Note: the PDK is modified. The flow below ran on ASAP7 with modified .lib files, in which the cells' delays, pin capacitances and power were randomly rescaled. The results are therefore not those of the original ASAP7. The other PDK files (.lef, .gds, wire RC) are unchanged.

==> config.mk <==
export PLATFORM = asap7
export DESIGN_NAME = regfile_write_arbiter
export DESIGN_NICKNAME = d
export VERILOG_FILES = /design/src/rtl/wb_pkg.sv /design/src/rtl/ll_result_fifo.sv /design/src/rtl/regfile_write_arbiter.sv
export SDC_FILE = /design/constraint.sdc
export NUM_CORES = 1
export LEC_CHECK = 0
export BUFFER_PORTS_ARGS = -buffer_cell BUFx4_ASAP7_75t_R
export CAP_MARGIN = 10
export CORE_MARGIN = 1
export CORE_UTILIZATION = 39
export CORNER = TC
export CTS_CLUSTER_DIAMETER = 10
export DETAILED_ROUTE_END_ITERATION = 12
export PLACE_DENSITY = 0.6
export SLEW_MARGIN = 20
export SYNTH_ARGS = -nofsm -noshare
export SYNTH_HDL_FRONTEND = slang
export SYNTH_SLANG_ARGS = --single-unit
export TC_NLDM_LIB_FILES = /design/modified/asap7sc7p5t_AO_RVT_TT_nldm_211120.lib /design/modified/asap7sc7p5t_INVBUF_RVT_TT_nldm_220122.lib /design/modified/asap7sc7p5t_OA_RVT_TT_nldm_211120.lib /design/modified/asap7sc7p5t_SIMPLE_RVT_TT_nldm_211120.lib /design/modified/asap7sc7p5t_SEQ_RVT_TT_nldm_220123.lib
==> constraint.sdc <==
# times in ps, capacitances in fF
create_clock -name clk -period 430 [get_ports clk]
set_input_delay 21.5 -clock clk [delete_from_list [all_inputs] [get_ports clk]]
set_output_delay 21.5 -clock clk [all_outputs]
set_load 0.5 [all_outputs]
==> src/rtl/wb_pkg.sv <==
// wb_pkg: shared types and widths for the register-file write arbiter.
package wb_pkg;
  localparam int ADDR_W = 5;
  localparam int DATA_W = 32;
  localparam logic [ADDR_W-1:0] REG_ZERO = '0;
  typedef struct packed {
    logic live;
    logic [ADDR_W-1:0] addr;
    logic [DATA_W-1:0] data;
  } ll_entry_t;
endpackage

==> src/rtl/ll_result_fifo.sv <==
// ll_result_fifo: circular buffer of long-latency results with squash-by-address and live-address lookup.
module ll_result_fifo
  import wb_pkg::*;
#(
  parameter int DEPTH = 4,
  localparam int PW = $clog2(DEPTH),
  localparam int CW = PW + 1
) (
  input  logic              clk,
  input  logic              rst,
  input  logic              push,
  input  ll_entry_t         push_entry,
  input  logic              pop,
  input  logic              squash_en,
  input  logic [ADDR_W-1:0] squash_addr,
  input  logic [ADDR_W-1:0] q_addr_1,
  input  logic [ADDR_W-1:0] q_addr_2,
  output ll_entry_t         head,
  output logic [CW-1:0]     count,
  output logic              hit_1,
  output logic              hit_2
);
  ll_entry_t mem [DEPTH];
  logic [PW-1:0] rd_ptr, wr_ptr;
  assign head = mem[rd_ptr];
  always_ff @(posedge clk) begin
    if (rst) begin
      rd_ptr <= '0;
      wr_ptr <= '0;
      count <= '0;
      for (int i = 0; i < DEPTH; i++) mem[i].live <= 1'b0;
    end else begin
      for (int i = 0; i < DEPTH; i++)
        if (squash_en && mem[i].live && mem[i].addr == squash_addr) mem[i].live <= 1'b0;
      if (pop) begin
        mem[rd_ptr].live <= 1'b0;
        rd_ptr <= rd_ptr + PW'(1);
      end
      if (push) begin
        mem[wr_ptr] <= push_entry;
        wr_ptr <= wr_ptr + PW'(1);
      end
      count <= count + CW'(push) - CW'(pop);
    end
  end
  always_comb begin
    hit_1 = 1'b0;
    hit_2 = 1'b0;
    for (int i = 0; i < DEPTH; i++) begin
      hit_1 = hit_1 | (mem[i].live && mem[i].addr == q_addr_1);
      hit_2 = hit_2 | (mem[i].live && mem[i].addr == q_addr_2);
    end
    hit_1 = hit_1 && q_addr_1 != REG_ZERO;
    hit_2 = hit_2 && q_addr_2 != REG_ZERO;
  end
`ifdef WB_TRACE_EN
  logic [DATA_W-1:0] squash_cnt, kills;
  always_comb begin
    kills = DATA_W'(push && squash_en && push_entry.addr == squash_addr);
    for (int i = 0; i < DEPTH; i++)
      kills = kills + DATA_W'(squash_en && mem[i].live && mem[i].addr == squash_addr);
  end
  always_ff @(posedge clk) squash_cnt <= rst ? '0 : squash_cnt + kills;
`endif
endmodule

==> src/rtl/regfile_write_arbiter.sv <==
// regfile_write_arbiter: merges pipeline writeback and buffered long-latency results onto one register-file write port.
module regfile_write_arbiter
  import wb_pkg::*;
#(
  parameter int LL_DEPTH = 4
) (
  input  logic              clk,
  input  logic              rst,
  input  logic              wb_valid,
  input  logic [ADDR_W-1:0] wb_addr,
  input  logic [DATA_W-1:0] wb_data,
  input  logic              ll_valid,
  output logic              ll_ready,
  input  logic [ADDR_W-1:0] ll_addr,
  input  logic [DATA_W-1:0] ll_data,
  input  logic [ADDR_W-1:0] chk_addr_1,
  input  logic [ADDR_W-1:0] chk_addr_2,
  output logic              chk_pending_1,
  output logic              chk_pending_2,
  output logic [ADDR_W-1:0] write_addr,
  output logic [DATA_W-1:0] write_data,
  output logic              write_enabled,
  output logic              ll_empty
);
  localparam int CW = $clog2(LL_DEPTH) + 1;
  logic [CW-1:0] count;
  logic wb_go, push, pop;
  ll_entry_t head, push_entry;
  assign wb_go = wb_valid && wb_addr != REG_ZERO;
  assign ll_ready = count < CW'(LL_DEPTH);
  assign ll_empty = count == '0;
  assign push = ll_valid && ll_ready;
  assign pop = !wb_go && !ll_empty;
  assign push_entry = '{live: ll_addr != REG_ZERO && !(wb_go && ll_addr == wb_addr),
                        addr: ll_addr, data: ll_data};
  ll_result_fifo #(.DEPTH(LL_DEPTH)) u_fifo (
    .clk(clk),
    .rst(rst),
    .push(push),
    .push_entry(push_entry),
    .pop(pop),
    .squash_en(wb_go),
    .squash_addr(wb_addr),
    .q_addr_1(chk_addr_1),
    .q_addr_2(chk_addr_2),
    .head(head),
    .count(count),
    .hit_1(chk_pending_1),
    .hit_2(chk_pending_2)
  );
  always_ff @(posedge clk) begin
    if (rst) begin
      write_addr <= '0;
      write_data <= '0;
      write_enabled <= 1'b0;
    end else if (wb_go) begin
      write_addr <= wb_addr;
      write_data <= wb_data;
      write_enabled <= 1'b1;
    end else if (pop) begin
      write_addr <= head.addr;
      write_data <= head.data;
      write_enabled <= head.live;
    end else begin
      write_enabled <= 1'b0;
    end
  end
endmodule

==> asap7_excerpts/config.mk <==
# Excerpt of asap7/config.mk
# A value set with ?= is a default, which the design's own settings replace.
export DONT_USE_CELLS          = *x1p*_ASAP7* *xp*_ASAP7*
export DONT_USE_CELLS          += SDF* ICG*
export IO_PLACER_H             ?= M4
export IO_PLACER_V             ?= M5
export MIN_ROUTING_LAYER       ?= M2
export MIN_CLK_ROUTING_LAYER   ?= M4
export MAX_ROUTING_LAYER       ?= M7
==> asap7_excerpts/tech.lef <==
# Excerpt of asap7/lef/asap7_tech_1x_201209.lef
LAYER M1
  TYPE ROUTING ;
  DIRECTION VERTICAL ;
  PITCH 0.036 ;
  WIDTH 0.018 ;
END M1
LAYER M2
  TYPE ROUTING ;
  DIRECTION HORIZONTAL ;
  WIDTH 0.018 ;
  PITCH 0.045 0.036 ;
END M2
LAYER M3
  TYPE ROUTING ;
  DIRECTION VERTICAL ;
  PITCH 0.036 ;
  WIDTH 0.018 ;
END M3
LAYER M4
  TYPE ROUTING ;
  DIRECTION HORIZONTAL ;
  PITCH 0.048 ;
  WIDTH 0.024 ;
END M4
LAYER M5
  TYPE ROUTING ;
  DIRECTION VERTICAL ;
  PITCH 0.048 ;
  WIDTH 0.024 ;
END M5
LAYER M6
  TYPE ROUTING ;
  DIRECTION HORIZONTAL ;
  PITCH 0.064 ;
  WIDTH 0.032 ;
END M6
LAYER M7
  TYPE ROUTING ;
  DIRECTION VERTICAL ;
  PITCH 0.064 ;
  WIDTH 0.032 ;
  TYPE ROUTING ;
  DIRECTION VERTICAL ;
END M7
# Excerpt of asap7/lef/asap7sc7p5t_28_R_1x_220121a.lef
SITE asap7sc7p5t
  CLASS CORE ;
  SIZE 0.054 BY 0.270 ;
END asap7sc7p5t
==> asap7_excerpts/setRC.tcl <==
# Excerpt of asap7/setRC.tcl
# Resistance in kohm and capacitance in fF, per um of wire. Final timing uses extracted values instead.
set_layer_rc -layer M2 -resistance 4.62311E-02 -capacitance 1.84542E-01
set_layer_rc -layer M3 -resistance 3.63251E-02 -capacitance 1.53955E-01
set_layer_rc -layer M4 -resistance 2.03083E-02 -capacitance 1.89434E-01
set_layer_rc -layer M5 -resistance 1.93005E-02 -capacitance 1.71593E-01
set_layer_rc -layer M6 -resistance 1.18619E-02 -capacitance 1.76146E-01
set_layer_rc -layer M7 -resistance 1.25311E-02 -capacitance 1.47030E-01
set_wire_rc -signal -resistance 3.23151E-02 -capacitance 1.73323E-01
set_wire_rc -clock -resistance 5.13971E-02 -capacitance 1.44549E-01
==> asap7_excerpts/modified/cells.lib <==
/* modified .lib: these are not the original PDK's values */
/* An excerpt, not the whole library; the values are the modified ones that the flow read. It holds,
   for a selection of cell families, the type with the most instances after synthesis (run 1). It
   also covers part of the worst setup path after synthesis (run 1). Delay tables are given for some
   arcs of that path, cut to the rows and columns near its slews and loads. Where several tables fit
   an arc's edges, the slowest sets its delay; tables that set no delay on this path are left out.
   Further tables are examples, with their first few index points only. Units and nominal
   conditions, the same in each file, are given once. Other cells, attributes and tables are
   omitted. */
/* /design/modified/asap7sc7p5t_AO_RVT_TT_nldm_211120.lib (modified) */
library (asap7sc7p5t_AO_RVT_TT_nldm_211120) {
  delay_model : table_lookup;
  capacitive_load_unit (1,ff);
  leakage_power_unit : "1pW";
  time_unit : "1ps";
  voltage_unit : "1V";
  nom_voltage : 0.7;
  lu_table_template (delay_template_7x7_x1) {
    variable_1 : input_net_transition;
    variable_2 : total_output_net_capacitance;
  }
  power_lut_template (power_template_7x7_x1) {
    variable_1 : input_transition_time;
    variable_2 : total_output_net_capacitance;
  }
  cell (AO21x1_ASAP7_75t_R) {
    area : 0.08748;
    leakage_power () {
      value : 74.0131;
    }
    pin (Y) {
      direction : output;
      function : "(A1 * A2) + (B)";
      timing () {
        related_pin : "B";
        timing_sense : positive_unate;
        timing_type : combinational;
        when : "(!A1 * A2)";
        cell_rise (delay_template_7x7_x1) {
          index_1 ("20, 40, 80, 160");
          index_2 ("0.72, 1.44, 2.88");
          values ( \
            "25.6914, 30.0005, 38.1517", \
            "31.4551, 35.8327, 44.0716", \
            "39.2822, 43.7686, 51.954", \
            "49.4201, 54.1857, 62.5165" \
          );
        }
      }
      internal_power () {
        related_pin : "B";
        when : "(!A1 * !A2)";
        rise_power (power_template_7x7_x1) {
          index_1 ("5, 10, 20");
          index_2 ("0.72, 1.44");
          values ( \
            "0.108147, 0.112485", \
            "0.103696, 0.107789", \
            "0.0993345, 0.102784" \
          );
        }
      }
    }
    pin (A1) {
      direction : input;
      capacitance : 0.761754;
    }
    pin (A2) {
      direction : input;
      capacitance : 0.780927;
    }
    pin (B) {
      direction : input;
      capacitance : 0.78191;
    }
  }
  cell (AOI211x1_ASAP7_75t_R) {
    area : 0.17496;
    pin (Y) {
      direction : output;
      function : "(!A1 * !B * !C) + (!A2 * !B * !C)";
      timing () {
        related_pin : "A2";
        timing_sense : negative_unate;
        timing_type : combinational;
        cell_rise (delay_template_7x7_x1) {
          index_1 ("40, 80, 160");
          index_2 ("1.44, 2.88");
          values ( \
            "33.5931, 46.2403", \
            "39.982, 54.394", \
            "48.3916, 66.1468" \
          );
        }
      }
    }
    pin (A1) {
      direction : input;
      capacitance : 1.12525;
    }
    pin (A2) {
      direction : input;
      capacitance : 1.23993;
    }
    pin (B) {
      direction : input;
      capacitance : 1.20652;
    }
    pin (C) {
      direction : input;
      capacitance : 1.32094;
    }
  }
}
/* /design/modified/asap7sc7p5t_INVBUF_RVT_TT_nldm_220122.lib (modified) */
library (asap7sc7p5t_INVBUF_RVT_TT_nldm_211120) {
  lu_table_template (delay_template_7x7_x1) {
    variable_1 : input_net_transition;
    variable_2 : total_output_net_capacitance;
  }
  cell (BUFx2_ASAP7_75t_R) {
    area : 0.0729;
    leakage_power () {
      value : 92.7697;
    }
    pin (Y) {
      direction : output;
      function : "A";
    }
    pin (A) {
      direction : input;
      capacitance : 0.619764;
    }
  }
  cell (BUFx3_ASAP7_75t_R) {
    area : 0.08748;
    pin (Y) {
      direction : output;
      function : "A";
      timing () {
        related_pin : "A";
        timing_sense : positive_unate;
        timing_type : combinational;
        cell_fall (delay_template_7x7_x1) {
          index_1 ("5, 10");
          index_2 ("5.76, 11.52");
          values ( \
            "33.0331, 42.7421", \
            "35.5125, 45.2545" \
          );
        }
      }
    }
    pin (A) {
      direction : input;
      capacitance : 0.730324;
    }
  }
  cell (INVx1_ASAP7_75t_R) {
    area : 0.04374;
    leakage_power () {
      value : 46.5545;
    }
    pin (Y) {
      direction : output;
      function : "!A";
      timing () {
        related_pin : "A";
        timing_sense : negative_unate;
        timing_type : combinational;
        cell_rise (delay_template_7x7_x1) {
          index_1 ("5, 10");
          index_2 ("0.72, 1.44");
          values ( \
            "13.8834, 19.7809", \
            "17.4857, 23.348" \
          );
        }
      }
    }
    pin (A) {
      direction : input;
      capacitance : 0.737714;
    }
  }
}
/* /design/modified/asap7sc7p5t_OA_RVT_TT_nldm_211120.lib (modified) */
library (asap7sc7p5t_OA_RVT_TT_nldm_211120) {
  lu_table_template (delay_template_7x7_x1) {
    variable_1 : input_net_transition;
    variable_2 : total_output_net_capacitance;
  }
  cell (OA211x2_ASAP7_75t_R) {
    area : 0.11664;
    leakage_power () {
      value : 142.601;
    }
    pin (Y) {
      direction : output;
      function : "(A1 * B * C) + (A2 * B * C)";
      timing () {
        related_pin : "A1";
        timing_sense : positive_unate;
        timing_type : combinational;
        cell_rise (delay_template_7x7_x1) {
          index_1 ("5, 10");
          index_2 ("1.44, 2.88");
          values ( \
            "52.6194, 60.9935", \
            "55.4377, 63.8223" \
          );
        }
      }
    }
    pin (A1) {
      direction : input;
      capacitance : 0.600353;
    }
    pin (A2) {
      direction : input;
      capacitance : 0.635797;
    }
    pin (B) {
      direction : input;
      capacitance : 0.484389;
    }
    pin (C) {
      direction : input;
      capacitance : 0.497478;
    }
  }
}
/* /design/modified/asap7sc7p5t_SIMPLE_RVT_TT_nldm_211120.lib (modified) */
library (asap7sc7p5t_SIMPLE_RVT_TT_nldm_211120) {
  lu_table_template (delay_template_7x7_x1) {
    variable_1 : input_net_transition;
    variable_2 : total_output_net_capacitance;
  }
  power_lut_template (power_template_7x7_x1) {
    variable_1 : input_transition_time;
    variable_2 : total_output_net_capacitance;
  }
  cell (AND2x2_ASAP7_75t_R) {
    area : 0.08748;
    pin (Y) {
      direction : output;
      function : "(A * B)";
      timing () {
        related_pin : "B";
        timing_sense : positive_unate;
        timing_type : combinational;
        cell_rise (delay_template_7x7_x1) {
          index_1 ("10, 20");
          index_2 ("1.44, 2.88");
          values ( \
            "27.1442, 31.7951", \
            "31.0762, 35.6929" \
          );
        }
      }
    }
    pin (A) {
      direction : input;
      capacitance : 0.613824;
    }
    pin (B) {
      direction : input;
      capacitance : 0.668429;
    }
  }
  cell (AND3x1_ASAP7_75t_R) {
    area : 0.08748;
    leakage_power () {
      value : 61.4636;
    }
    pin (Y) {
      direction : output;
      function : "(A * B * C)";
    }
    pin (A) {
      direction : input;
      capacitance : 0.748989;
    }
    pin (B) {
      direction : input;
      capacitance : 0.702329;
    }
    pin (C) {
      direction : input;
      capacitance : 0.701408;
    }
  }
  cell (FAx1_ASAP7_75t_R) {
    area : 0.20412;
    leakage_power () {
      value : 207.945;
    }
    pin (CON) {
      direction : output;
      function : "(!A * !B) + (!A * !CI) + (!B * !CI)";
    }
    pin (SN) {
      direction : output;
      function : "(A * B * !CI) + (A * !B * CI) + (!A * B * CI) + (!A * !B * !CI)";
    }
    pin (A) {
      direction : input;
      capacitance : 2.33851;
    }
    pin (B) {
      direction : input;
      capacitance : 2.55579;
    }
    pin (CI) {
      direction : input;
      capacitance : 1.91291;
    }
  }
  cell (MAJx2_ASAP7_75t_R) {
    area : 0.13122;
    pin (Y) {
      direction : output;
      function : "(A * B) + (A * C) + (B * C)";
      timing () {
        related_pin : "C";
        timing_sense : positive_unate;
        timing_type : combinational;
        when : "(A * !B)";
        cell_rise (delay_template_7x7_x1) {
          index_1 ("80, 160");
          index_2 ("1.44, 2.88, 5.76");
          values ( \
            "62.6018, 69.0734, 80.0199", \
            "77.2448, 84.0768, 95.3894" \
          );
        }
      }
    }
    pin (A) {
      direction : input;
      capacitance : 0.764951;
    }
    pin (B) {
      direction : input;
      capacitance : 1.44347;
    }
    pin (C) {
      direction : input;
      capacitance : 1.22753;
    }
  }
  cell (NAND2x1_ASAP7_75t_R) {
    area : 0.08748;
    leakage_power () {
      value : 102.184;
    }
    pin (Y) {
      direction : output;
      function : "(!A) + (!B)";
      timing () {
        related_pin : "A";
        timing_sense : negative_unate;
        timing_type : combinational;
        cell_fall (delay_template_7x7_x1) {
          index_1 ("20, 40");
          index_2 ("1.44, 2.88, 5.76");
          values ( \
            "19.1857, 25.678, 37.7628", \
            "23.8113, 31.4004, 44.789" \
          );
        }
      }
    }
    pin (A) {
      direction : input;
      capacitance : 1.0892;
    }
    pin (B) {
      direction : input;
      capacitance : 1.08936;
    }
  }
  cell (NOR2x1_ASAP7_75t_R) {
    area : 0.08748;
    leakage_power () {
      value : 91.9103;
    }
    pin (Y) {
      direction : output;
      function : "(!A * !B)";
      timing () {
        related_pin : "A";
        timing_sense : negative_unate;
        timing_type : combinational;
        cell_rise (delay_template_7x7_x1) {
          index_1 ("5, 10, 20");
          index_2 ("0.72, 1.44, 2.88");
          values ( \
            "17.3778, 22.6311, 32.9801", \
            "20.1931, 25.4879, 35.8907", \
            "24.6631, 30.5548, 41.0134" \
          );
        }
      }
      internal_power () {
        related_pin : "B";
        rise_power (power_template_7x7_x1) {
          index_1 ("5, 10");
          index_2 ("0.72, 1.44");
          values ( \
            "0.130006, 0.132554", \
            "0.125884, 0.129805" \
          );
        }
      }
    }
    pin (A) {
      direction : input;
      capacitance : 1.33181;
    }
    pin (B) {
      direction : input;
      capacitance : 1.35285;
    }
  }
  cell (OR3x1_ASAP7_75t_R) {
    area : 0.08748;
    leakage_power () {
      value : 53.3447;
    }
    pin (Y) {
      direction : output;
      function : "(A) + (B) + (C)";
    }
    pin (A) {
      direction : input;
      capacitance : 0.757132;
    }
    pin (B) {
      direction : input;
      capacitance : 0.707919;
    }
    pin (C) {
      direction : input;
      capacitance : 0.708285;
    }
  }
  cell (OR5x1_ASAP7_75t_R) {
    area : 0.11664;
    pin (Y) {
      direction : output;
      function : "(A) + (B) + (C) + (D) + (E)";
      timing () {
        related_pin : "B";
        timing_sense : positive_unate;
        timing_type : combinational;
        cell_fall (delay_template_7x7_x1) {
          index_1 ("20, 40");
          index_2 ("2.88, 5.76");
          values ( \
            "82.8944, 100.702", \
            "89.3738, 107.173" \
          );
        }
      }
    }
    pin (A) {
      direction : input;
      capacitance : 0.661326;
    }
    pin (B) {
      direction : input;
      capacitance : 0.601174;
    }
    pin (C) {
      direction : input;
      capacitance : 0.599048;
    }
    pin (D) {
      direction : input;
      capacitance : 0.599854;
    }
    pin (E) {
      direction : input;
      capacitance : 0.647608;
    }
  }
  cell (XNOR2x2_ASAP7_75t_R) {
    area : 0.16038;
    leakage_power () {
      value : 279.114;
    }
    pin (Y) {
      direction : output;
      function : "(A * B) + (!A * !B)";
      timing () {
        related_pin : "A";
        timing_sense : positive_unate;
        timing_type : combinational;
        when : "B";
        cell_rise (delay_template_7x7_x1) {
          index_1 ("5, 10");
          index_2 ("1.44, 2.88, 5.76");
          values ( \
            "31.7286, 37.0833, 46.2789", \
            "33.4015, 38.7555, 47.953" \
          );
        }
      }
    }
    pin (A) {
      direction : input;
      capacitance : 1.34226;
    }
    pin (B) {
      direction : input;
      capacitance : 1.29768;
    }
  }
}
/* /design/modified/asap7sc7p5t_SEQ_RVT_TT_nldm_220123.lib (modified) */
library (asap7sc7p5t_SEQ_RVT_TT_nldm_220123) {
  lu_table_template (delay_template_7x7) {
    variable_1 : input_net_transition;
    variable_2 : total_output_net_capacitance;
  }
  power_lut_template (passive_power_template_7x1) {
    variable_1 : input_transition_time;
  }
  cell (DFFHQNx1_ASAP7_75t_R) {
    area : 0.2916;
    leakage_power () {
      value : 176.897;
    }
    pin (QN) {
      direction : output;
      function : "IQN";
      timing () {
        related_pin : "CLK";
        timing_sense : non_unate;
        timing_type : rising_edge;
        cell_rise (delay_template_7x7) {
          index_1 ("5, 10");
          index_2 ("0.72, 1.44, 2.88");
          values ( \
            "56.7316, 62.6278, 72.2308", \
            "58.8197, 64.7225, 74.3276" \
          );
        }
      }
    }
    pin (CLK) {
      direction : input;
      capacitance : 0.484231;
      internal_power () {
        when : "(!D * !QN)";
        fall_power (passive_power_template_7x1) {
          index_1 ("5, 10");
          values ( \
            "0.56236, 0.558997" \
          );
        }
      }
    }
    pin (D) {
      direction : input;
      capacitance : 0.569998;
    }
    ff (IQN,IQNN) {
      clocked_on : "CLK";
      next_state : "!D";
    }
  }
}
# results with the modified .lib
# After elaboration in Yosys (flattened, before gate mapping)
# Memory sizes are Yosys's and may differ from the RTL's. A register that Yosys moved wholly into a read port is not among the register bits.
# Index checks and enable logic that the tools add are counted.
[classes]
eq_ne = 13
bitwise_logic = 10
reduce_logical = 33
n_mux = 35
order_cmp = 1
n_addsub = 4
[ops]
columns = ["op", "count"]
rows = [
  ["$eq 5x5->1", 13],
  ["$mux 32", 2],
  ["$mux 38", 1],
  ["$reduce_or 38->1", 1],
  ["$mux 1", 26],
  ["$logic_and 1x1->1", 23],
  ["$reduce_bool 5->1", 4],
  ["$mux 5", 2],
  ["$or 1x1->1", 10],
  ["$mux 2", 4],
  ["$add 2x1->2 const B", 2],
  ["$add 3x1->3", 1],
  ["$logic_not 1->1", 3],
  ["$logic_not 3->1", 1],
  ["$lt 3x3->1 const B", 1],
  ["$sub 3x1->3", 1],
  ["$reduce_bool 2->1", 1],
]
[word_totals]
wordCells = 103
n_memories = 1
reg_bits = 45
ramBits = 152
[mem_list]
columns = ["name", "depth", "width", "rd", "rd_ports_with_merged_regs", "write_ports", "line", "source"]
rows = [
  ["u_fifo.mem", 4, 38, 5, 1, 5, "ll_result_fifo.sv:23", "ll_entry_t mem [DEPTH];"],
]

# Longest topological paths before layout
# Gate-level depths: netlist (run 1).
[logic_depth]
ltp_word = 9
mapped_depth = 8

# Cells and area by module
# A second synthesis (run 1) with hierarchy kept.
[hier_totals]
cells_unflattened = 1309
area_unflattened_um2 = 159.389
[by_module_without_submodules]
columns = ["mod", "instances", "cells_each", "seq_area_each_um2", "area_each_um2"]
rows = [
  ["ll_result_fifo", 1, 961, 46.948, 120.795],
  ["regfile_write_arbiter", 1, 348, 11.081, 38.593],
]

# Worst setup path after synthesis (run 1)
# OpenSTA, ideal clock, no wires.
[synth_timing]
path_kind = "input to register"
start = "input port wb_addr[3]"
end = "register u_fifo.count[2]"
path_stages = 8
n_path_buf = 1
t_arrival_ps = 415.4
required_time_ps = 405.4
setup_slack_ps = -10.0
setup_ps = 24.6
path_cell_list = "BUFx3 OR5x1 AOI211x1 AO21x1 NAND2x1 FAx1 MAJx2 AND2x2"
[synth_between]
elab_chain_len = 5
[synth_lines]
columns = ["element", "line", "source"]
rows = [
  ["start, declared", "regfile_write_arbiter.sv:10", "input logic [ADDR_W-1:0] wb_addr,"],
  ["$reduce_bool 5->1", "regfile_write_arbiter.sv:29", "assign wb_go = wb_valid && wb_addr != REG_ZERO;"],
  ["$logic_and 1x1->1", "regfile_write_arbiter.sv:29", ""],
  ["$logic_not 1->1", "regfile_write_arbiter.sv:33", "assign pop = !wb_go && !ll_empty;"],
  ["$logic_and 1x1->1", "regfile_write_arbiter.sv:33", ""],
  ["$sub 3x1->3", "ll_result_fifo.sv:43", "count <= count + CW'(push) - CW'(pop);"],
  ["end signal, assigned", "ll_result_fifo.sv:43", ""],
  ["end, declared", "ll_result_fifo.sv:19", "output logic [CW-1:0] count,"],
]
# No other way between the ends.
# A chain may end at the register's enable or synchronous reset.

# The excerpt's cells in the synthesized netlist (run 1)
[synth_cell_usage]
columns = ["cell_type", "count", "area_um2"]
rows = [
  ["DFFHQNx1", 199, 58.028],
  ["AO21x1", 185, 16.184],
  ["INVx1", 129, 5.642],
  ["NOR2x1", 116, 10.148],
  ["BUFx2", 87, 6.342],
  ["NAND2x1", 80, 6.998],
  ["OA211x2", 77, 8.981],
  ["AND3x1", 76, 6.648],
  ["OR3x1", 43, 3.762],
  ["XNOR2x2", 34, 5.453],
  ["BUFx3", 15, 1.312],
  ["OR5x1", 6, 0.700],
  ["AND2x2", 6, 0.525],
  ["AOI211x1", 3, 0.525],
  ["FAx1", 1, 0.204],
  ["MAJx2", 1, 0.131],
  ["other types (18)", 113, 13.691],
  ["all cells", 1171, 145.275],
]

# Slew, load and delay along the worst setup path after synthesis (run 1)
# OpenSTA, ideal clock, no wires.
[synth_launch]
path_kind = "input to register"
port_arrival_ps = 21.5
[synth_path_arcs]
columns = ["cell_type", "arc", "edges", "in_slew_ps", "fanout", "load_cap_fF", "arc_delay_ps", "out_arrival_ps"]
rows = [
  ["BUFx3", "A -> Y", "fall -> fall", 0.0, 7, 7.23, 33.0, 54.5],
  ["OR5x1", "B -> Y", "fall -> fall", 30.2, 3, 3.58, 90.5, 145.1],
  ["AOI211x1", "A2 -> Y", "fall -> rise", 54.2, 2, 2.68, 47.3, 192.4],
  ["AO21x1", "B -> Y", "rise -> rise", 69.4, 2, 1.72, 43.3, 235.6],
  ["NAND2x1", "A -> Y", "rise -> fall", 28.1, 2, 3.24, 29.6, 265.2],
  ["FAx1", "B -> CON", "fall -> rise", 43.4, 1, 1.23, 61.0, 326.3],
  ["MAJx2", "C -> Y", "rise -> rise", 93.5, 1, 0.67, 61.6, 387.8],
  ["AND2x2", "B -> Y", "rise -> rise", 18.3, 1, 0.57, 27.6, 415.4],
]
[synth_capture]
t_arrival_ps = 415.4
required_time_ps = 405.4
setup_slack_ps = -10.0

# results with the modified .lib
==> summary.md, run 1 <==
| Metric | Value |
|---|---|
| Status | finished with violations |
| Failing checks | negative setup slack |
| Die Ht | about 21 um |
| Kind of critical path | flop to output port |
| Post-synth top area share | 0.399 |
| Yosys warns | 1 |
| Most frequent cells in the layout | 243 x BUFx2, 197 x DFFHQNx1, 185 x AO21x1 |
| Crit end category | output port |
| Fillers | 1,832 |
| Vias in the first global route | ~10,000 |
| Fin Clk Skew | a little over 10 ps |
| Root Driver | BUFx4 |
| # diodes | 0 |
| Final setup violation count | 37 |
| Insertion delay to the later sink of the worst-skew pair | 143 ps |
| Clock-pin slew on the worst setup and hold paths | between 30 and 40 ps |
| Final worst path period need | 548 ps |
| GR Util All Layers | 0.0929 |
| PwrDens | around 15,000 nW/um^2 |
| Total CTS buffers | 17 |
| Fraction of layout cells with a size suffix above 1 | 0.455 |
| Setup_tns | -600 ps |
| Starting Density | 0.394 |
| Final worst slack | -118 ps |
| Io pins | 130 |
| Fmax | around 1800 MHz |
| Dominant cell type by area after synthesis | DFFHQNx1 |
| Crit Path Max Fanout | 2 |
| Final Core Density | 0.527 |
| H-tree levels | 4 |
| Final wirelength | 3.77 mm |
| Crit share post-route | 1.27 |
| Antenna Violating Nets Remaining | 0 |
| Async S/R FF share, synth | 0 |
| P&R area growth vs syn | 33.6% |
| Pins Over Slew Limit | 0 |
| Post-Synthesis Cell Area | 145 sq um |
| Die area | 454 sq um |
| Mapped Avg Cell Area | 0.124 sq um |
| Net Count, Synth | around 1,300 |
| Distinct cells, synth | 34 |
| WP data required | 409 ps |
| Arrival @ worst endpoint | 526 ps |
| Relative slew margins | 0.548 |
| #FFs+latches synth | between 150 and 200 |
| Final Hold Viols | 0 |
| Largest net degree at the start of global routing | 47 |
| Hold crit path type | input port to flop |
| # nets final | 1,631 |
| Vias | ~12,000 |
| Max-cap violations | 0 |
| Worst-margin pin slew | ~140 ps |
| Routed wl M3 | 1.79 mm |
| Commonest non-fill, non-tap cell in the layout | BUFx2 |
| DP HPWL | between 2 and 2.5 mm |
| Routed WL per cell | approximately 2.2 um |
| Count of input and output buffers | between 100 and 150 |
| Cells after Synth | between 1,000 and 1,500 |
| Grt ovf | 0 |
| GP Congestion | 0.581 |
| Area contributors post-synth | DFFHQNx1 40%, AO21x1 11%, NOR2x1 7.0%, OA211x2 6.2%, NAND2x1 4.8% |
| DIE WIDTH | 21.3 um |
| Final instance area | 194 sq um |
| # DRC | 0 |
| Worst VDD drop | 0.00445 V |
| WL M4 | roughly 320 um |
| Pleak | 144 nW |
| Site Rows | 71 |
| Via density per instance | 6.87 |
| Core area | 369 sq um |
| First-pass DRT Iterations | 4 |
| Initial DRC count | 227 |
| CTS Buffer Depth | 2 |
| Startpoint types | flop |
| CTS tree | done |
| Ys flop type | DFFHQNx1 |
| RSZ-0062 raised after global routing | yes |
| Global-route wire length before repair | 5.36 mm |
| CTS sink cnt | 199 |
| Seq/Total Area, Yosys | 0.399 |
| Dpl cell area | between 150 and 200 sq um |
| Wire length on M2 | 1.60 mm |
-- cell families after synthesis --
family	synth area share
simple gates	0.214
compound gates	0.221
buf+inv	0.0982
flops	0.399
xor+xnor	0.0651
fa+ha+maj	0.00231
-- synth_stat cells (4+ instances only) --
cell	instances
AO32x1	11
AND4x1	6
NAND2x1	80
XNOR2x2	34
AND3x1	76
AND2x2	6
BUFx4f	4
XOR2x2	25
OA21x2	42
NOR2x1	116
BUFx2	87
OA211x2	77
BUFx3	15
DFFHQNx1	199
OR3x1	43
AO21x1	185
OR5x1	6
INVx1	129
OR4x1	7
-- where the power goes --
| group | internal [mW] | switching [mW] | leakage [nW] |
|---|---|---|---|
| Sequential | 0.956 | 0.219 | 35.0 |
| Clock | 0.176 | 0.227 | 6.79 |
| Combinational | 0.655 | 0.617 | 103 |
-- registers in the layout (all words and copies together), names as in the netlist, named ones only --
signal and count:
u_fifo.mem 152, u_fifo.rd_ptr 2, write_enabled 1, write_data 32, write_addr 5, u_fifo.count 3, u_fifo.wr_ptr 2
-- path summary, 6_finish.rpt --
check | start | endpoint | slack [ps] | depth (start not counted)
max reg2reg | flop | write_addr[1] | -24 | 8
max | u_fifo.mem[3][35] | chk_pending_1 | -118 | 6
min | ll_valid | u_fifo.count[0] | 11 | 5
min reg2reg | u_fifo.mem[3][18] | u_fifo.mem[3][18] | 102 | 2
-- stage by stage --
step                      hold WS, ps  setup WS, ps  total power [mW]  instances
after CTS                      0.0616          -124              2.79       1660
after global placement           79.4         -2.20              2.34       1383
after global routing             3.87          -133              2.94       1697
final                            11.0          -118              2.85       1697
after detailed placement         79.5         -6.73              2.34       1383
after floorplan                  35.5         0.941              2.16       1171
-- area by class of cell --
| cell class | count | area (sq um) | area share |
|---|---|---|---|
| multi-input combinational | 733 | 73.7 | 0.380 |
| clock buffer | 27 | 6.04 | 0.0311 |
| timing repair buffer | 461 | 45.7 | 0.235 |
| inverter | 130 | 5.89 | 0.0304 |
| clock inverter | 5 | 0.496 | 0.00255 |
| tap | 142 | 4.14 | 0.0213 |
| sequential | 199 | 58.1 | 0.299 |
-- critical path, stage by stage (launching register included) --
cell and delay (ps):
DFFHQNx1 79, XNOR2x2 58, OR4x1 59, OR3x1 47, OA211x2 84, AOI21x1 26, BUFx4f 32
-- timing repair --
| action | in CTS | in global routing |
|---|---|---|
| setup buffers | 9 | 12 |
| pin swaps | 17 | 54 |
| resized for setup | 14 | 78 |
| endpoints found under the setup margin | 12 | 94 |
| gates cloned | 0 | 20 |
| endpoints found under the hold margin | 194 | 4 |
| hold buffers | 236 | 5 |
-- per-layer routing --
metal  share of wire  up-vias  global-route usage
M7                 0        -                   0
M6                 0        0                   0
M5             0.017        0              0.0168
M4             0.085       73              0.0248
M3              0.47      597               0.183
M2              0.42     6359               0.227
M1                 -     4628                   -
(Power assumes the default switching activity.)
==> run 2, diff against run 1 <==
Settings changed: CTS_BUF_LIST from default to BUFx4_ASAP7_75t_R.
Clock period 430 ps to 460 ps, I/O delays scaled along.
# results with the modified .lib
==> summary.md, run 2 (same netlist as run 1, synthesis figures left out) <==
| Metric | Value |
|---|---|
| Total CTS buffers | 17 |
| Worst VDD drop | 0.00362 V |
| Max FFs per register | 152 |
| First-pass DRT Iterations | 4 |
| CTS Buffer Depth | 2 |
| PwrDens | around 14,000 nW/um^2 |
| Routed wl M3 | 1.73 mm |
| # diodes | 0 |
| Global-route wire length before repair | between 5 and 6 mm |
| Worst setup path start | u_fifo.mem[3][36] |
| Fmax | 1850 MHz |
| Vias | 11,300 |
| Crit share post-route | 1.17 |
| Crit path capture | chk_pending_1 |
| Commonest non-fill, non-tap cell in the layout | BUFx2 |
| Max-cap violations | 0 |
| DIE WIDTH | 21.3 um |
| Logic pwr share | 0.460 |
| Io pins | 130 |
| WL M4 | about 200 um |
| Switching Share | 0.383 |
| Crit Path Max Fanout | 2 |
| Worst R2R Setup Slack | between 10 and 15 ps |
| Root Driver | BUFx4 |
| Worst-margin pin slew | between 150 and 200 ps |
| Hold slack | 12.9 ps |
| # nets final | between 1,500 and 2,000 |
| Post-Place Setup Slack | 15.1 ps |
| Max incr delay on CP | 90 ps |
| Final worst slack | -79.1 ps |
| Largest registers | u_fifo.mem: 152 flops, write_data: 32 flops, write_addr: 5 flops |
| Die area | 454 sq um |
| Psw | 0.949 mW |
| Final setup violation count | 2 |
| Wire length on M2 | 1.43 mm |
| GP Congestion | 0.561 |
| FF-to-FF End | write_addr[1] |
| Relative slew margins | 0.409 |
| Most frequent cells in the layout | 244 x BUFx2, 198 x DFFHQNx1, 185 x AO21x1 |
| CP max stage cell | DFFHQNx1 |
| Layout Cells excl Fill | 1,672 |
| Arrival @ worst endpoint | about 520 ps |
| Failing checks | negative setup slack |
| Status | finished with violations |
| Core area | 369 sq um |
| Startpoint types | flop |
| Critical Path, Cell by Cell | XNOR2x2 > OR4x1 > OR3x1 > OA211x2 > AOI21x1 > BUFx4f |
| Initial DRC count | 235 |
| Grt ovf | 0 |
| Levels on crit path | 6 |
| Pleak | between 100 and 150 nW |
| RSZ-0062 raised after global routing | yes |
| Routed WL per cell | about 2.1 um |
| Share of total power in sequential cells | 0.441 |
| Largest net degree at the start of global routing | 44 |
| Site Rows | 71 |
| Via density per instance | 6.76 |
| GR Util All Layers | 0.0921 |
| Fin Clk Skew | ~9.4 ps |
| Final worst path period need | 539 ps |
| WP data required | 437 ps |
| Final wirelength | 3.46 mm |
| Register name with the most flops | u_fifo.mem |
| Starting Density | 0.394 |
| Buf/Inv on CP | 1 |
| Hold crit path type | input port to flop |
| Insertion delay to the later sink of the worst-skew pair | roughly 130 ps |
| Path depth of the worst reg2reg path | 7 |
| Clock power frac | 0.100 |
| Antenna Violating Nets Remaining | 0 |
| Top delay family on crit path | compound AO/OA/AOI/OAI gates |
| CTS tree | done |
| Clock-pin slew on the worst setup and hold paths | roughly 46 ps |
| CTS sink cnt | 199 |
| Crit end category | output port |
| Kind of critical path | flop to output port |
| H-tree levels | 4 |
| P_int | 1.53 mW |
| # DRC | 0 |
| Vias in the first global route | roughly 11,000 |
| P&R area growth vs syn | 25.8% |
| Post-Place Cells | around 1,400 |
| Final Hold Viols | 0 |
| Count of input and output buffers | roughly 130 |
| Fraction of layout cells with a size suffix above 1 | 0.437 |
| DP HPWL | between 2 and 2.5 mm |
| Die Ht | approximately 21 um |
| Pins Over Slew Limit | 0 |
run 2: repair_timing:
| action | 4_1_cts | 5_1_grt |
|---|---|---|
| setup buffers | 6 | 3 |
| pin swaps | 10 | 3 |
| hold buffers | 240 | 4 |
| endpoints found under the setup margin | 3 | 6 |
| hold endpoints to repair | 190 | 4 |
| cloned | 0 | 1 |
| resized for setup | 8 | 4 |
run 2: worst min path at each step:
stage          slack (ps)  cells past startpoint           endpoint         from
3_3_place_gp           81                      2  u_fifo.mem[1][25]  ll_data[25]
5_1_grt               0.9                      4  u_fifo.mem[0][36]   ll_addr[4]
6_report               13                      4  u_fifo.mem[1][35]   ll_addr[3]
2_1_floorplan          37                      1   u_fifo.mem[1][0]   ll_data[0]
4_1_cts              0.09                      5     write_data[11]  wb_data[11]
3_5_place_dp           81                      2  u_fifo.mem[2][26]  ll_data[26]
run 2: layout make-up:
type                            instances  area, sq um
Fill cell                            1902          186
Multi-Input combinational cell        733         73.0
Sequential cell                       199         58.1
Timing Repair Buffer                  436         38.4
Inverter                              130         5.85
Tap cell                              142         4.14
Clock buffer                           19         1.94
Clock inverter                         13         1.28
run 2: metal layers:
layer / GRT usage / up-vias / share of wire
M1: - / 4578 / -
M2: 0.211 / 6180 / 0.41
M3: 0.195 / 447 / 0.50
M4: 0.0183 / 101 / 0.058
M5: 0.0221 / 0 / 0.028
M6: 0 / 0 / 0
M7: 0 / - / 0
run 2: worst reg2reg max path, stage by stage (launching register included):
cell,delay (ps)
DFFHQNx3,115
BUFx6f,59
NAND2x1,42
OA211x2,69
OA21x2,53
AO21x1,26
AO32x1,35
BUFx2,32
run 2: power by group through the flow:
stage	Combinational, mW	Sequential (mW)	Clock, mW
after detailed placement	1.06	1.12	0
after global placement	1.06	1.12	0
after global routing	1.20	1.10	0.264
after floorplan	0.947	1.07	0
after CTS	1.13	1.09	0.250
final	1.14	1.09	0.247
run 2: per-stage QoR:
step | utilization | power [mW] | setup TNS (ps) | cell area [sq um]
floorplan | - | 2.02 | 0 | 145
CTS | 0.493 | 2.47 | -143 | 182
global route | 0.496 | 2.57 | -179 | 183
finish | 0.496 | 2.48 | -131 | 183
detailed placement | 0.435 | 2.18 | 0 | 160
global placement | 0.435 | 2.18 | 0 | 160
==> run 3, diff against run 2 <==
Settings changed: CORE_ASPECT_RATIO from default to 0.8, CTS_CLUSTER_SIZE from default to 12.
# results with the modified .lib
==> summary.md, run 3 (same netlist as run 1, synthesis figures left out) <==
| Metric | Value |
|---|---|
| Status | finished with violations |
| Failing checks | negative setup slack |
| Kind of critical path | flop to output port |
| First-pass DRT Iterations | 4 |
| CTS tree | done |
| FF-to-FF End | write_data[6] |
| Via density per instance | 6.94 |
| Routed WL per cell | 2.13 um |
| Relative slew margins | 0.429 |
| CTS sink cnt | 199 |
| Core area | 366 sq um |
| Worst setup path start | u_fifo.mem[3][33] |
| Crit share post-route | 1.19 |
| Final worst path period need | 546 ps |
| Io pins | 130 |
| Arrival @ worst endpoint | 523 ps |
| M3 GRT Util | 0.177 |
| Worst R2R Setup Slack | approximately 8.3 ps |
| Initial DRC count | a little over 300 |
| Fmax | 1830 MHz |
| Final worst slack | -86.5 ps |
| Worst-margin pin slew | 183 ps |
| Post-Place Setup Slack | 7.70 ps |
| Fillers | 1,938 |
| # diodes | 0 |
| Max-cap violations | 0 |
| Die area | ~450 sq um |
| Site Rows | 63 |
| DIE WIDTH | 23.6 um |
| Total CTS buffers | 17 |
| GP Congestion | 0.564 |
| Crit Path Max Fanout | 2 |
| Root Driver | BUFx4 |
| Antenna Violating Nets Remaining | 0 |
| Most frequent cells in the layout | 239 x BUFx2, 195 x DFFHQNx1, 185 x AO21x1 |
| Crit end category | output port |
| Fraction of layout cells with a size suffix above 1 | 0.432 |
| Commonest non-fill, non-tap cell in the layout | BUFx2 |
| Worst VDD drop | 0.00407 V |
| GR Util All Layers | 0.0924 |
| RSZ-0062 raised after global routing | yes |
| Max FFs per register | 152 |
| Pleak | 125 nW |
| Clock-pin slew on the worst setup and hold paths | roughly 50 ps |
| # nets final | around 1,600 |
| Register name with the most flops | u_fifo.mem |
| Critical Path, Cell by Cell | XNOR2x2 > OR4x1 > OR3x1 > OA211x2 > AOI21x1 > BUFx4f |
| Insertion delay to the later sink of the worst-skew pair | between 100 and 150 ps |
| Crit path capture | chk_pending_1 |
| Startpoint types | flop |
| PwrDens | 13,600 nW/um^2 |
| # DRC | 0 |
| P&R area growth vs syn | 24.4% |
| H-tree levels | 4 |
| Global-route wire length before repair | roughly 5.3 mm |
| Pins Over Slew Limit | 0 |
| Count of input and output buffers | 129 |
| Grt ovf | 0 |
| Largest registers | u_fifo.mem: 152 flops, write_data: 32 flops, write_addr: 5 flops |
| Starting Density | 0.396 |
| Hold crit path type | input port to flop |
| Vias in the first global route | between 10,000 and 15,000 |
| Fin Clk Skew | 11.4 ps |
| Path depth of the worst reg2reg path | 5 |
| Max incr delay on CP | 85 ps |
| CTS Buffer Depth | 2 |
| GR Layer Usage M4 | 0.0219 |
| GR peak layer | M2 |
| Overall Power | ~2.5 mW |
| Final Hold Viols | 0 |
| CP max stage cell | OA211x2 |
| DP HPWL | 2.13 mm |
| Final setup violation count | 2 |
| Largest net degree at the start of global routing | 65 |
| Vias | between 10,000 and 15,000 |
| M2 GRT Util | 0.232 |
| Setup_tns | -155 ps |
| WP data required | 437 ps |
| Final wirelength | 3.49 mm |
| Die Ht | 19.3 um |
-- run 3: per-layer routing --
metal / vias up / routed length (um)
M4: 92 / 280
M7: - / 0
M3: 601 / 1580
M2: 6121 / 1540
M6: 0 / 0
M5: 0 / 86
M1: 4541 / -
-- run 3: what timing repair did --
action,4_1_cts,5_1_grt
hold endpoints to repair,191,12
pin swaps,9,2
hold buffers,235,4
resized for setup,8,5
cloned,0,1
setup buffers,7,1
endpoints found under the setup margin,3,34
-- run 3: power by group --
group          internal [mW]  switching, mW
registers              0.892          0.206
clock network         0.0485          0.195
logic                  0.574          0.546
-- run 3: final cells by class --
class                           count  area (sq um)  share of cell area
Sequential cell                   199          58.1               0.321
Tap cell                          126          3.67              0.0203
Multi-Input combinational cell    733          73.1               0.404
Timing Repair Buffer              418          37.2               0.206
Inverter                          130          5.85              0.0323
Clock buffer                       17          1.74             0.00960
Clock inverter                     14          1.15             0.00637
-- run 3: how the worst min path moves through the flow --
stage	startpoint	to	slack (ps)	depth (start not counted)
2_1_floorplan	ll_data[0]	u_fifo.mem[1][0]	37	1
3_3_place_gp	ll_data[10]	u_fifo.mem[1][10]	81	2
3_5_place_dp	ll_data[21]	u_fifo.mem[2][21]	81	2
4_1_cts	ll_addr[1]	u_fifo.mem[1][33]	1	4
5_1_grt	wb_addr[0]	write_addr[0]	3	4
6_report	rst	u_fifo.mem[0][37]	12	5
-- run 3: stage by stage --
step	cell area, sq um	util	std cells	hold WS [ps]
finish	181	0.493	1637	12.4
global route	181	0.493	1637	2.59
CTS	180	0.491	1631	1.02
detailed placement	159	0.434	1358	80.9
global placement	159	0.434	1358	81.1
floorplan	145	-	1171	37.0
-- run 3: worst max-delay path, delay by kind of cell, from the launching register on --
| kind | cells | cell delay, ps |
|---|---|---|
| xor+xnor | 1 | 60 |
| simple gates | 2 | 105 |
| compound gates | 2 | 110 |
| buf+inv | 1 | 32 |
| flops | 1 | 84 |
